### src/rtl/vga_sram_arbiter.sv
// Shares one async SRAM between the VGA pixel-fetch read port and the source R/W port.
// VGA has priority; the source cannot be passed over more than VGA_MAX_STREAK times in a row.
module vga_sram_arbiter #(
    parameter int SRAM_AW        = 18,
    parameter int SRAM_DW        = 16,
    parameter int ACCESS_CYCLES  = 2,
    parameter int VGA_MAX_STREAK = 4
) (
    input  logic                   i_sys_clk,
    input  logic                   i_sys_rst,
    input  logic                   i_vga_req,
    input  logic [SRAM_AW-1:0]     i_vga_addr,
    output logic                   o_vga_gnt,
    output logic [SRAM_DW-1:0]     o_vga_rdata,
    output logic                   o_vga_rvalid,
    input  logic                   i_src_req,
    input  logic                   i_src_we,
    input  logic [SRAM_AW-1:0]     i_src_addr,
    input  logic [SRAM_DW/8-1:0]   i_src_be,
    input  logic [SRAM_DW-1:0]     i_src_wdata,
    output logic                   o_src_gnt,
    output logic [SRAM_DW-1:0]     o_src_rdata,
    output logic                   o_src_rvalid,
    output logic                   o_sram_ce_n,
    output logic                   o_sram_oe_n,
    output logic                   o_sram_we_n,
    output logic [SRAM_DW/8-1:0]   o_sram_be_n,
    output logic [SRAM_AW-1:0]     o_sram_addr,
    output logic [SRAM_DW-1:0]     o_sram_dq_write,
    output logic                   o_sram_dq_en,
    input  logic [SRAM_DW-1:0]     i_sram_dq_read
);
    localparam int CW = $clog2(ACCESS_CYCLES + 1);
    localparam int SW = $clog2(VGA_MAX_STREAK + 1);
    localparam logic [CW-1:0] CNT_LAST   = CW'(ACCESS_CYCLES - 1);
    localparam logic [CW-1:0] CNT_WE_OFF = CW'(ACCESS_CYCLES - 2);
    localparam logic [SW-1:0] STREAK_MAX = SW'(VGA_MAX_STREAK);

    typedef enum logic {ST_IDLE, ST_ACCESS} state_t;

    state_t          r_state;
    logic [CW-1:0]   r_cnt;
    logic [SW-1:0]   r_streak;
    logic            r_is_vga;
    logic            r_is_write;

    logic            w_decide;
    logic            w_grant_vga;
    logic            w_grant_src;

    function automatic logic [SW-1:0] streak_inc(input logic [SW-1:0] s);
        return (s == STREAK_MAX) ? s : s + SW'(1);
    endfunction

    // Decisions happen only while idle or on the final cycle of an access.
    assign w_decide    = (r_state == ST_IDLE) || (r_cnt == CNT_LAST);
    assign w_grant_vga = i_vga_req && !(i_src_req && (r_streak == STREAK_MAX));
    assign w_grant_src = i_src_req && !w_grant_vga;

    always_ff @(posedge i_sys_clk or posedge i_sys_rst) begin
        if (i_sys_rst) begin
            r_state         <= ST_IDLE;
            r_cnt           <= '0;
            r_streak        <= '0;
            r_is_vga        <= 1'b0;
            r_is_write      <= 1'b0;
            o_vga_gnt       <= 1'b0;
            o_vga_rdata     <= '0;
            o_vga_rvalid    <= 1'b0;
            o_src_gnt       <= 1'b0;
            o_src_rdata     <= '0;
            o_src_rvalid    <= 1'b0;
            o_sram_ce_n     <= 1'b1;
            o_sram_oe_n     <= 1'b1;
            o_sram_we_n     <= 1'b1;
            o_sram_be_n     <= '1;
            o_sram_addr     <= '0;
            o_sram_dq_write <= '0;
            o_sram_dq_en    <= 1'b0;
        end else begin
            o_vga_gnt    <= 1'b0;
            o_src_gnt    <= 1'b0;
            o_vga_rvalid <= 1'b0;
            o_src_rvalid <= 1'b0;

            if (r_state == ST_ACCESS) begin
                // Release we_n one cycle early so data/addr hold past the write strobe.
                if (r_is_write && (r_cnt == CNT_WE_OFF))
                    o_sram_we_n <= 1'b1;
                if (r_cnt != CNT_LAST) begin
                    r_cnt <= r_cnt + CW'(1);
                end else if (!r_is_write) begin
                    if (r_is_vga) begin
                        o_vga_rdata  <= i_sram_dq_read;
                        o_vga_rvalid <= 1'b1;
                    end else begin
                        o_src_rdata  <= i_sram_dq_read;
                        o_src_rvalid <= 1'b1;
                    end
                end
            end

            if (w_decide) begin
                if (!i_src_req)
                    r_streak <= '0;
                if (w_grant_vga) begin
                    if (i_src_req)
                        r_streak <= streak_inc(r_streak);
                    r_state      <= ST_ACCESS;
                    r_cnt        <= '0;
                    r_is_vga     <= 1'b1;
                    r_is_write   <= 1'b0;
                    o_vga_gnt    <= 1'b1;
                    o_sram_ce_n  <= 1'b0;
                    o_sram_oe_n  <= 1'b0;
                    o_sram_we_n  <= 1'b1;
                    o_sram_be_n  <= '0;
                    o_sram_addr  <= i_vga_addr;
                    o_sram_dq_en <= 1'b0;
                end else if (w_grant_src) begin
                    r_streak    <= '0;
                    r_state     <= ST_ACCESS;
                    r_cnt       <= '0;
                    r_is_vga    <= 1'b0;
                    r_is_write  <= i_src_we;
                    o_src_gnt   <= 1'b1;
                    o_sram_ce_n <= 1'b0;
                    o_sram_addr <= i_src_addr;
                    if (i_src_we) begin
                        o_sram_oe_n     <= 1'b1;
                        o_sram_we_n     <= 1'b0;
                        o_sram_be_n     <= ~i_src_be;
                        o_sram_dq_write <= i_src_wdata;
                        o_sram_dq_en    <= 1'b1;
                    end else begin
                        o_sram_oe_n  <= 1'b0;
                        o_sram_we_n  <= 1'b1;
                        o_sram_be_n  <= '0;
                        o_sram_dq_en <= 1'b0;
                    end
                end else begin
                    r_state      <= ST_IDLE;
                    o_sram_ce_n  <= 1'b1;
                    o_sram_oe_n  <= 1'b1;
                    o_sram_we_n  <= 1'b1;
                    o_sram_be_n  <= '1;
                    o_sram_dq_en <= 1'b0;
                end
            end
        end
    end
endmodule

### config.mk
export PLATFORM = ihp-sg13g2
export DESIGN_NAME = vga_sram_arbiter
export DESIGN_NICKNAME = d
export VERILOG_FILES = /design/src/rtl/vga_sram_arbiter.sv
export SDC_FILE = /design/constraint.sdc
export NUM_CORES = 1
export LEC_CHECK = 0
export BUFFER_PORTS_ARGS = -buffer_cell sg13g2_buf_2
export CAP_MARGIN = 10
export CORE_MARGIN = 17
export CORE_UTILIZATION = 45
export CTS_CLUSTER_DIAMETER = 120
export DETAILED_ROUTE_END_ITERATION = 12
export GPL_TIMING_DRIVEN = 0
export PLACE_DENSITY = 0.71
export RECOVER_POWER = 100
export REMOVE_ABC_BUFFERS = 1
export SYNTH_ARGS = -nofsm -noshare
export SYNTH_HDL_FRONTEND = slang
export SYNTH_SLANG_ARGS = --single-unit
### constraint.sdc
create_clock -name i_sys_clk -period 5.29 [get_ports i_sys_clk]
set_clock_uncertainty 0.2 [all_clocks]
set_input_delay 0.2645 -clock i_sys_clk [delete_from_list [all_inputs] [get_ports i_sys_clk]]
set_output_delay 0.2645 -clock i_sys_clk [all_outputs]
set_load 0.02 [all_outputs]
# Yosys cells after proc, flatten, opt, wreduce, memory -nomap -nowiden

Index checks and enable logic that the tools add are counted.

Register bits: 84
Output and inout bits: 76

Equality and inequality tests: 4
Reductions and logical operators: 17
Add/subtract/negate cells: 2
Bitwise logic cells: 6
Muxes and demuxes: 46

Operators by type and width:

| operator                                                                | number |
|---|---|
| 18-bit 2-to-1 mux                                                       | 2 |
| 1-bit 2-to-1 mux                                                        | 31 |
| 2-bit 2-to-1 mux                                                        | 8 |
| 3-bit 2-to-1 mux                                                        | 5 |
| 4-bit AND reduction                                                     | 3 |
| 2-bit AND reduction                                                     | 3 |
| 2-bit nonzero test                                                      | 3 |
| 1-bit NOT                                                               | 5 |
| 1-bit logical AND                                                       | 4 |
| 3-bit by 1-bit adder with 3-bit output, second input constant           | 1 |
| 3-bit equality test, second input constant                              | 1 |
| 3-bit inequality test, second input constant                            | 1 |
| 2-bit by 1-bit adder with 2-bit output, second input constant           | 1 |
| 2-bit by 1-bit equality test with 1-bit output, second input constant   | 1 |
| 1-bit zero test                                                         | 2 |
| 2-bit zero test                                                         | 1 |
| 2-bit by 1-bit inequality test with 1-bit output, second input constant | 1 |
| 2-bit NOT                                                               | 1 |
| 1-bit logical OR                                                        | 1 |

# Depth between registers and ports, before layout

Gate-level depths: netlist (run 1).

Depth after elaboration: 9
Gate-level depth with buffers: 7

# Worst setup path after synthesis (run 1)

OpenSTA, ideal clock, no wires.

Path kind: reg-to-reg
Start point: reg r_streak[0]
End point: reg o_sram_addr[0]
Cell stages (with the launch flop): 7
Slack: 4028 ps
Required time: 4968 ps
Data arrival time: 940 ps
Buffers on the path: 2
Clock period less this slack: 1262 ps
Cells stage by stage: dfrbpq_1 -> or2_1 -> o21ai_1 -> buf_2 -> buf_2 -> mux2_1 -> mux2_1

Word-level cells in the longest chain between the ends: 8
Elaborated cells on any way between the ends: 9
Classes of those cells: 1 x eq/ne; 1 x mux; 7 x reduce/logical

RTL lines:

| what                          | line | text |
|---|---|---|
| start: declaration            | 43   | `logic [SW-1:0] r_streak;` |
| start signal: assignment      | 108  | `r_streak <= streak_inc(r_streak);` |
| 3-bit equality test (*)       | 57   | `assign w_grant_vga = i_vga_req && !(i_src_req && (r_streak == STREAK_MAX));` |
| 1-bit logical AND (*)         | 57   |  |
| 1-bit zero test (*)           | 57   |  |
| 1-bit logical AND (*)         | 57   |  |
| 1-bit zero test               | 58   | `assign w_grant_src = i_src_req && !w_grant_vga;` |
| 1-bit logical AND             | 58   |  |
| 2-bit nonzero test (no line)  | --   |  |
| 2-bit AND reduction (no line) | --   |  |
| end signal: assignment        | 118  | `o_sram_addr <= i_vga_addr;` |
| end signal: assignment        | 128  | `o_sram_addr <= i_src_addr;` |
| end: declaration              | 28   | `output logic [SRAM_AW-1:0] o_sram_addr,` |

Mark *: on every way between the ends. The rest lies on a longest branch, timed or not.
A chain may end at the register's enable or synchronous reset.

# Worst setup path in the final report (run 1)

Start point: in i_src_req
End point: reg o_sram_dq_write[10]

Word-level cells in the longest chain between the ends: 6
Elaborated cells on any way between the ends: 7
Classes of those cells: 1 x bitwise; 6 x reduce/logical

RTL lines:

| what                              | line | text |
|---|---|---|
| start: declaration                | 16   | `input logic i_src_req,` |
| 1-bit logical AND                 | 57   |  |
| 1-bit zero test                   | 57   |  |
| 1-bit logical AND                 | 57   |  |
| 1-bit zero test                   | 58   |  |
| 1-bit logical AND                 | 58   |  |
| 4-bit AND reduction (no line) (*) | --   |  |
| end signal: assignment            | 133  | `o_sram_dq_write <= i_src_wdata;` |
| end: declaration                  | 29   | `output logic [SRAM_DW-1:0] o_sram_dq_write,` |

Marked as above.

==> impl_metrics.json, run 1 <==
{
  "fp.dieW_um": 152,
  "setup.worst_path.start_class": "primary input",
  "cpPeakStageDelay_ns": 0.34,
  "cts_tree": "built",
  "gr-usage-all-layers_pct": 8.39,
  "rsz0062_at_grt": "no",
  "layout.cells.non_filler": 508,
  "hpwl_um": 10100,
  "layout_commonest_cell": "buf_1",
  "io_buffers": 150,
  "synth_cells": 240,
  "post-place-ws_ns": 3.31,
  "postCtsHoldBufs": 57,
  "grt.busiest_layer": "Metal2",
  "cts_buffer_depth": 2,
  "critPathSlowestCell": "dlygate4sd3_1",
  "power.density_mw_per_mm2": 253,
  "synth-seq-area-share_pct": 65.2,
  "path_cells": "dlygate4sd3_1 -> buf_1 -> nand2_1 -> o21ai_1 -> buf_1 -> buf_1 -> nand3_1 -> buf_1 -> buf_1 -> mux2_1",
  "finalHoldViolCount": 0,
  "ir_drop_mv": 2.13,
  "dieArea_sq_mm": 0.0232,
  "boundaryPins": 151,
  "setup_tns_ns": 0,
  "drive_gt1_share_pct": 17.5,
  "clkPwrFrac_pct": 17.3,
  "diodes": 0,
  "slew-limit-headroom_pct": 87.7,
  "post-cts-setup-buffers": 0,
  "cts_root_buf": "buf_4",
  "max_slew.worst_pin.slew_ns": 0.309,
  "insertion_delay_ns": 0.34,
  "clk_pin_slew_worst_paths_ns": 0.03,
  "core_sq_mm": 0.0134,
  "grt_pass1_vias": 2996,
  "start_util_pct": 47.1,
  "end_kind": "flip-flop",
  "fin_ws_ns": 3.21,
  "htree_num_levels": 4,
  "firstDrtPassIters": 4,
  "multi_input_area_sq_mm": 0.00199,
  "critPathMostFrequentCell": "buf_1",
  "share_comb_of_total_power_pct": 27.3,
  "metal3_usage_pct": 14.0,
  "power.share.sequential_pct": 55.4,
  "fillCellCount": 599,
  "drt-total-wl_um": 14700,
  "seqCellArea_sq_mm": 0.00412,
  "min_from": "i_src_addr[11]",
  "placementRows": 30,
  "final_cell_mix": "107 x buf_1, 86 x mux2_1, 84 x dfrbpq_1",
  "drt-initial-drc-count": 133,
  "r2r-start": "r_streak[0]",
  "yosysWarnings": 1,
  "cts_made_buffers": 17,
  "synthTopCellsByArea": "dfrbpq_1 65%, mux2_1 25%, o21ai_1 1.4%, inv_1 0.95%, nand2_1 0.92%",
  "min_period_over_period_pct": 39.2,
  "drv_fanout": 1,
  "crit_fanout": 8,
  "fmax_mhz": 482,
  "synth_top_area_cell": "dfrbpq_1",
  "placed_cells": 408,
  "use_metal2_pct": 20.3,
  "netSwitchingPower_mw": 0.586,
  "stdcell_area_sq_mm": 0.00922,
  "place_area_sq_mm": 0.00774,
  "tap_cells": 0,
  "ant_nets": 0,
  "crit_required_ns": 5.31,
  "status": "finished with violations",
  "drcViolationCount": 0,
  "synth_area_sq_mm": 0.00631,
  "ctsResizeCount": 0,
  "critPathKind": "in -> reg",
  "leakagePower_nw": 344,
  "p_sw_share_pct": 25.1,
  "post-route-min-period_ns": 2.08,
  "maxSlewViolCount": 0,
  "utilization_pct": 68.8,
  "syn_avg_cell_area_sq_um": 26.3,
  "antenna_found_initial": 0,
  "area_growth_pct": 46.0,
  "wire_per_inst_um": 28.9,
  "yosys.area.top_type_share_pct": 65.2,
  "grt_max_degree": 17,
  "synth_ff_type": "dfrbpq_1",
  "hp-class": "in -> reg",
  "power.internal_mw": 1.75,
  "crit_start": "i_src_req",
  "grt-ovfl-total": 0,
  "nets": 573,
  "metal4_length_um": 90,
  "grt_pass1_wl_um": 21600,
  "use_metal4_pct": 0,
  "finalSetupViolCount": 0,
  "vias": 2713,
  "violations": "fanout limit",
  "vias_per_cell": 5.34,
  "metal3_length_um": 6730,
  "dieHeight_um": 152,
  "ys_ff_latch": 84,
  "routabilityCongestion": 0.561,
  "maxCapViolations": 0,
  "ys_types": 22,
  "clock_sinks": 84,
  "power_mw": 2.33,
  "critPathArrivalTime_ns": 2.09,
  "hold_ws_ns": 0.0143,
  "wl_metal2_um": 7860
}
[sequential cells by signal (all words and copies together) (netlist names), 2 cells and up]
| signal | count |
|---|---|
| o_sram_addr | 18 |
| o_sram_be_n | 2 |
| o_sram_dq_write | 16 |
| o_src_rdata | 16 |
| o_vga_rdata | 16 |
| r_cnt | 2 |
| r_streak | 3 |
[kinds of logic (layout without fill, tap and decap cells)]
| kind of cell | after synthesis | after routing | synth area share [%] |
|---|---|---|---|
| compound gates | 18 | 18 | 2.79 |
| buf+inv | 22 | 290 | 3.22 |
| xor+xnor | 1 | 1 | 0.230 |
| flops | 84 | 84 | 65.2 |
| simple gates | 29 | 29 | 3.85 |
| mux | 86 | 86 | 24.7 |
[synth_stat cells, types with 2 or more instances]
| library cell | number |
|---|---|
| a21o_1 | 2 |
| a21oi_1 | 3 |
| a22oi_1 | 3 |
| buf_2 | 5 |
| buf_4 | 3 |
| buf_8 | 2 |
| dfrbpq_1 | 84 |
| inv_1 | 11 |
| mux2_1 | 86 |
| nand2_1 | 8 |
| nand2b_1 | 3 |
| nand3_1 | 3 |
| nor2_1 | 7 |
| nor2b_1 | 2 |
| o21ai_1 | 10 |
| or2_1 | 2 |
[routing by layer]
layer,part of all wire [%],up-vias
Metal1,-,1428
Metal2,54,1268
Metal3,46,17
Metal4,0.61,0
Metal5,0,-
[area by class of cell]
type	count	share of cell area, %
Multi-Input combinational cell	134	21.6
Timing Repair Buffer	250	28.1
Clock buffer	17	4.25
Sequential cell	84	44.7
Clock inverter	12	0.709
Inverter	11	0.650
[power groups by stage]
stage	clock network (mW)	logic [mW]	registers, mW
2_1_floorplan	0	0.247	1.42
3_3_place_gp	0	0.643	1.30
3_5_place_dp	0	0.649	1.30
4_1_cts	0.408	0.682	1.29
5_1_grt	0.439	0.687	1.31
6_report	0.404	0.638	1.29
[path summary, 6_finish.rpt]
kind | end | slack [ns] | cells past startpoint
max in group asynchronous | o_sram_addr[16] | 4.19 | 5
min | o_sram_addr[11] | 0.01 | 3
max | o_sram_dq_write[10] | 3.21 | 10
min reg2reg | o_sram_we_n | 0.10 | 2
max reg2reg | o_sram_dq_write[10] | 3.32 | 8
min in group asynchronous | o_sram_addr[3] | 0.14 | 3
[worst max-delay path, delay by kind of cell]
kind | cells | cell delay (ns)
compound gates | 1 | 0.09
simple gates | 2 | 0.27
buf+inv | 6 | 1.28
mux | 1 | 0.19
No activity file was read; power rests on OpenSTA's default activity.
==> run 2: changes to the inputs <==
--- a/config.mk
+++ b/config.mk
@@ -5,6 +5,7 @@
 export SDC_FILE = /design/constraint.sdc
 export NUM_CORES = 1
 export LEC_CHECK = 0
+export ABC_AREA = 1
 export BUFFER_PORTS_ARGS = -buffer_cell sg13g2_buf_2
 export CAP_MARGIN = 10
 export CORE_MARGIN = 17
==> constraint.sdc (replaced) <==
create_clock -name i_sys_clk -period 2.1 [get_ports i_sys_clk]
set_clock_uncertainty 0.2 [all_clocks]
set_input_delay 0.105 -clock i_sys_clk [delete_from_list [all_inputs] [get_ports i_sys_clk]]
set_output_delay 0.105 -clock i_sys_clk [all_outputs]
set_load 0.02 [all_outputs]
==> run 2 against run 1 <==
The run still ends with fanout limit unresolved. Sequential share of layout area shrank 2.8 points. Final area up 6.8%. Worst setup slack worse by 3.0 ns. Largest power group unchanged. Highest routed layer unchanged.
==> impl_metrics.json, run 2 <==
{
  "final_cell_mix": "128 x buf_1, 119 x nand2_1, 84 x dfrbpq_1",
  "yosys.area.top_type_share_pct": 61.8,
  "power.density_mw_per_mm2": 649,
  "ys_types": 18,
  "setup_tns_ns": 0,
  "status": "finished with violations",
  "grt-ovfl-total": 0,
  "rr_worst_depth": 11,
  "min_period_over_period_pct": 92.1,
  "rsz0062_at_grt": "no",
  "metal3_length_um": 7840,
  "diodes": 0,
  "placementRows": 31,
  "cts_root_buf": "buf_4",
  "r2r_setup_slack_ns": 0.17,
  "drive_gt1_share_pct": 13.4,
  "fp.dieW_um": 156,
  "maxSlewViolCount": 0,
  "crit_fanout": 8,
  "nets": 767,
  "area_growth_pct": 47.8,
  "setup.worst_path.start_class": "primary input",
  "dieArea_sq_mm": 0.0242,
  "yosysWarnings": 1,
  "drcViolationCount": 0,
  "hp-class": "reg -> reg",
  "crit_start": "i_src_req",
  "leakagePower_nw": 345,
  "cts_tree": "built",
  "cts_buffer_depth": 2,
  "slew-limit-headroom_pct": 90.6,
  "firstDrtPassIters": 4,
  "post-route-min-period_ns": 1.93,
  "antenna_found_initial": 0,
  "r2r-start": "r_streak[0]",
  "top_layer_used": "Metal4",
  "largest_reg_flops": 18,
  "htree_num_levels": 4,
  "synth_top_area_cell": "dfrbpq_1",
  "wl_metal2_um": 9030,
  "clock_sinks": 84,
  "vias_per_cell": 5.25,
  "critPathKind": "in -> reg",
  "clk_pin_slew_worst_paths_ns": 0.04,
  "crit_required_ns": 2.12,
  "top_register": "o_sram_addr",
  "post-cts-setup-buffers": 0,
  "end_kind": "flip-flop",
  "critPathArrivalTime_ns": 1.95,
  "layout_commonest_cell": "buf_1",
  "drv_fanout": 1,
  "drt-initial-drc-count": 180,
  "synth_area_sq_mm": 0.00666,
  "ir_drop_mv": 10.5,
  "core_sq_mm": 0.0142,
  "ant_nets": 0,
  "r2r-end": "o_sram_addr[8]",
  "grt_pass1_vias": 3905,
  "drt-total-wl_um": 17200,
  "start_util_pct": 47.0,
  "finalHoldViolCount": 0,
  "fillCellCount": 694,
  "syn_avg_cell_area_sq_um": 16.2,
  "cts_made_buffers": 17,
  "place_area_sq_mm": 0.00823,
  "max_slew.worst_pin.slew_ns": 0.236,
  "dieHeight_um": 156,
  "finalSetupViolCount": 0,
  "synthTopCellsByArea": "dfrbpq_1 62%, nand2_1 13%, nand3_1 7.6%, o21ai_1 4.9%, inv_1 4.6%",
  "fmax_mhz": 517,
  "routabilityCongestion": 0.599,
  "gr-usage-all-layers_pct": 9.66,
  "synth_ff_type": "dfrbpq_1",
  "tap_cells": 0,
  "io_buffers": 150,
  "netlist_top_cells_count": "118 x nand2_1, 84 x dfrbpq_1, 56 x inv_1, 56 x nand3_1, 36 x o21ai_1",
  "boundaryPins": 151,
  "stdcell_area_sq_mm": 0.00984,
  "grt_pass1_wl_um": 26700,
  "wire_per_inst_um": 24.5,
  "insertion_delay_ns": 0.33,
  "synth_cells": 411,
  "hpwl_um": 12400,
  "endpoint": "o_sram_addr[8]",
  "yosysMostFrequentCell": "nand2_1",
  "vias": 3685,
  "violations": "fanout limit",
  "grt_max_degree": 17,
  "maxCapViolations": 0,
  "metal4_length_um": 314,
  "synth-seq-area-share_pct": 61.8,
  "ys_ff_latch": 84
}
==> run 2: stage by stage <==
stage	hold WS [ns]	setup WS, ns	cells	utilization, %	total power [mW]
6_report	0.0848	0.166	702	69.4	6.39
5_1_grt	0.0950	0.0208	702	69.4	6.73
4_1_cts	0.0873	0.105	702	70.5	6.55
3_5_place_dp	0.0769	-0.0898	593	58.1	5.33
3_3_place_gp	0.0748	-0.603	541	55.4	5.19
2_1_floorplan	0.00618	0.132	391	-	4.41
==> run 2: routing by layer <==
| layer | global-route usage (%) | up-vias |
|---|---|---|
| Metal2 | 23.8 | 1696 |
| Metal3 | 15.7 | 63 |
| Metal5 | 0 | - |
| Metal1 | - | 1926 |
| Metal4 | 0 | 0 |
==> run 2: cell families (layout without fill, tap and decap cells) <==
kind of cell | after synthesis | in the layout | share of synthesized area, %
compound gates | 43 | 43 | 6.07
xor+xnor | 1 | 1 | 0.218
buf+inv | 77 | 368 | 7.22
flops | 84 | 84 | 61.8
simple gates | 206 | 206 | 24.7
==> run 2: timing repair <==
item,in CTS,in global routing
hold buffers,80,0
hold endpoints to repair,77,0
endpoints found under the setup margin,0,9
gates resized for setup,0,2
==> run 2: how the worst min path moves through the flow <==
stage	cells after the start	slack, ns	from	to
global route	4	0.1	i_sys_rst	o_vga_rdata[2]
floorplan	2	0.006	i_src_req	o_src_gnt
global placement	2	0.07	o_sram_dq_write[10]	o_sram_dq_write[10]
CTS	4	0.09	i_sys_rst	o_vga_rdata[2]
finish	2	0.08	o_sram_dq_write[10]	o_sram_dq_write[10]
detailed placement	2	0.08	o_sram_dq_write[10]	o_sram_dq_write[10]
==> run 2: critical path, stage by stage <==
cell           delay (ns)
dlygate4sd3_1        0.35
buf_1                0.09
nand2_1              0.06
inv_1                0.03
nand2_1              0.11
buf_1                0.18
nand2_1              0.06
buf_1                0.13
buf_1                0.15
buf_2                0.15
nand2b_1             0.07
nand3_1              0.04
dlygate4sd3_1        0.38
nand2_1              0.04
==> run 2: final cells by class <==
type	instances	area (sq um)	area share [%]
sequential	84	4120	41.8
inverter	57	312	3.17
clock inverter	12	65.3	0.664
multi-input combinational	250	2050	20.8
clock buffer	17	392	3.98
timing repair buffer	282	2910	29.5
==> run 2: where the power goes <==
group,internal [mW],switching (mW)
clock,0.591,0.423
sequential,3.18,0.227
combinational,0.753,1.22
==> run 3: changes to the inputs <==
--- a/config.mk
+++ b/config.mk
@@ -13,8 +13,9 @@
 export CTS_CLUSTER_DIAMETER = 120
 export DETAILED_ROUTE_END_ITERATION = 12
 export GPL_TIMING_DRIVEN = 0
+export HOLD_SLACK_MARGIN = 0.12
 export PLACE_DENSITY = 0.71
-export RECOVER_POWER = 100
+export RECOVER_POWER = 50
 export REMOVE_ABC_BUFFERS = 1
 export SYNTH_ARGS = -nofsm -noshare
 export SYNTH_HDL_FRONTEND = slang
==> run 3 against run 2 <==
Routed wire length rose by 17%. The run still ends with fanout limit unresolved. Maximum frequency fell by 4.6%. Final area rose by 11%. Critical path depth fell by 4. Critical path type unchanged. Sequential share of layout area fell by 4.1 points. Worst hold slack improved by 0.0074 ns. Sequential cell count did not move.
==> impl_metrics.json, run 3 (synthesized netlist as in run 2, its figures left out) <==
{
  "grt_max_degree": 17,
  "routabilityCongestion": 0.599,
  "layout_commonest_cell": "dlygate4sd3_1",
  "fmax_mhz": 493,
  "violations": "fanout limit",
  "drive_gt1_share_pct": 13.5,
  "core_sq_mm": 0.0142,
  "post-route-min-period_ns": 2.03,
  "vias_per_cell": 5.47,
  "final_cell_mix": "143 x dlygate4sd3_1, 123 x buf_1, 117 x nand2_1",
  "drcViolationCount": 0,
  "htree_num_levels": 4,
  "utilization_pct": 76.9,
  "power.density_mw_per_mm2": 651,
  "insertion_delay_ns": 0.33,
  "status": "finished with violations",
  "start_util_pct": 47.0,
  "path_buf_inv": 6,
  "ir_drop_mv": 16.2,
  "drt-total-wl_um": 20200,
  "hp-class": "reg -> reg",
  "hold_ws_ns": 0.0922,
  "rr_worst_depth": 9,
  "placementRows": 31,
  "holdPathStages": 2,
  "firstDrtPassIters": 4,
  "slew-limit-headroom_pct": 89.9,
  "maxSlewViolCount": 0,
  "io_buffers": 150,
  "finalHoldViolCount": 0,
  "critPathSlowestCell": "dlygate4sd3_1",
  "maxCapViolations": 0,
  "ant_nets": 0,
  "clk_pin_slew_worst_paths_ns": 0.04,
  "setup.worst_path.start_class": "primary input",
  "cts_made_buffers": 17,
  "hpwl_um": 12400,
  "critPathTopFamily": "buffers and inverters",
  "finalSetupViolCount": 0,
  "cts_tree": "built",
  "end_kind": "flip-flop",
  "path_cells": "dlygate4sd3_1 -> buf_1 -> nor2_1 -> a21oi_2 -> buf_1 -> buf_1 -> nand3_1 -> dlygate4sd3_1 -> nand2_1 -> dlygate4sd3_1",
  "rsz0062_at_grt": "no",
  "cts_buffer_depth": 2,
  "critPathArrivalTime_ns": 2.04,
  "grt_pass1_vias": 4199,
  "grt-ovfl-total": 0,
  "dieHeight_um": 156,
  "tap_cells": 0,
  "wire_per_inst_um": 26.4,
  "clock_sinks": 84,
  "drt-initial-drc-count": 241,
  "boundaryPins": 151,
  "fp.dieW_um": 156,
  "leakagePower_nw": 311,
  "nets": 830,
  "min_period_over_period_pct": 96.6,
  "drv_fanout": 1,
  "largest_reg_flops": 18,
  "cts_root_buf": "buf_4",
  "crit_fanout": 8,
  "vias": 4181,
  "critPathKind": "in -> reg",
  "cp_num_cells": 10,
  "dieArea_sq_mm": 0.0242,
  "area_growth_pct": 63.6,
  "diodes": 0,
  "crit_required_ns": 2.11,
  "grt_pass1_wl_um": 30100,
  "cpPeakStageDelay_ns": 0.40,
  "power_mw": 7.10,
  "antenna_found_initial": 0,
  "gr-usage-all-layers_pct": 10.9,
  "max_slew.worst_pin.slew_ns": 0.253,
  "top_register": "o_sram_addr"
}
[run 3: worst min-delay path: cells and delay by family, from the launching register on]
family / cells / cell delay, ns
and+or+nand+nor: 2 / 0.08
DFF: 1 / 0.18
[run 3: cell type report]
class	instances	area, sq um
clock buffers	17	392
inverters	57	312
fillers	588	3280
multi-input cells	250	2070
flip-flops and latches	84	4120
clock inverters	12	65.3
repair buffers	345	3940
[run 3: power breakdown]
part / total [mW] / switching (mW) / internal (mW)
clock: 1.03 / 0.437 / 0.591
combinational: 2.66 / 1.37 / 1.28
sequential: 3.41 / 0.236 / 3.18
[run 3: per-layer routing]
layer	track usage, %	routed length (um)	vias up
Metal1	-	-	2055
Metal2	28.3	10600	1980
Metal3	16.6	8650	146
Metal4	0.0752	868	0
Metal5	0	0	-
[run 3: timing repair]
| item | 4_1_cts | 5_1_grt |
|---|---|---|
| endpoints found under the hold margin | 83 | 17 |
| hold buffers | 125 | 18 |
| setup buffers | 0 | 0 |
| setup endpoints to repair | 0 | 20 |
| gates resized for setup | 0 | 7 |
[run 3: through the flow]
step,worst slack (ns),TNS [ns],cells,instance area [sq um]
2_1_floorplan,0.132,0,391,6490
3_3_place_gp,-0.603,-45.32,541,7850
3_5_place_dp,-0.0898,-0.590,593,8230
4_1_cts,0.0493,0,747,10700
5_1_grt,0.0161,0,765,10900
6_report,0.0718,0,765,10900
[run 3: path summary, 6_finish.rpt]
path | slack, ns | end | from
worst min-delay path | 0.09 | o_sram_dq_write[7] | o_sram_dq_write[7]
worst min register to register | 0.09 | o_sram_dq_write[7] | o_sram_dq_write[7]
worst max-delay path | 0.07 | o_sram_dq_write[4] | i_src_req
min in group asynchronous | 0.49 | o_vga_rdata[2] | i_sys_rst
worst max register to register | 0.07 | o_sram_dq_write[4] | r_cnt[1]
max in group asynchronous | 0.66 | o_sram_addr[7] | i_sys_rst
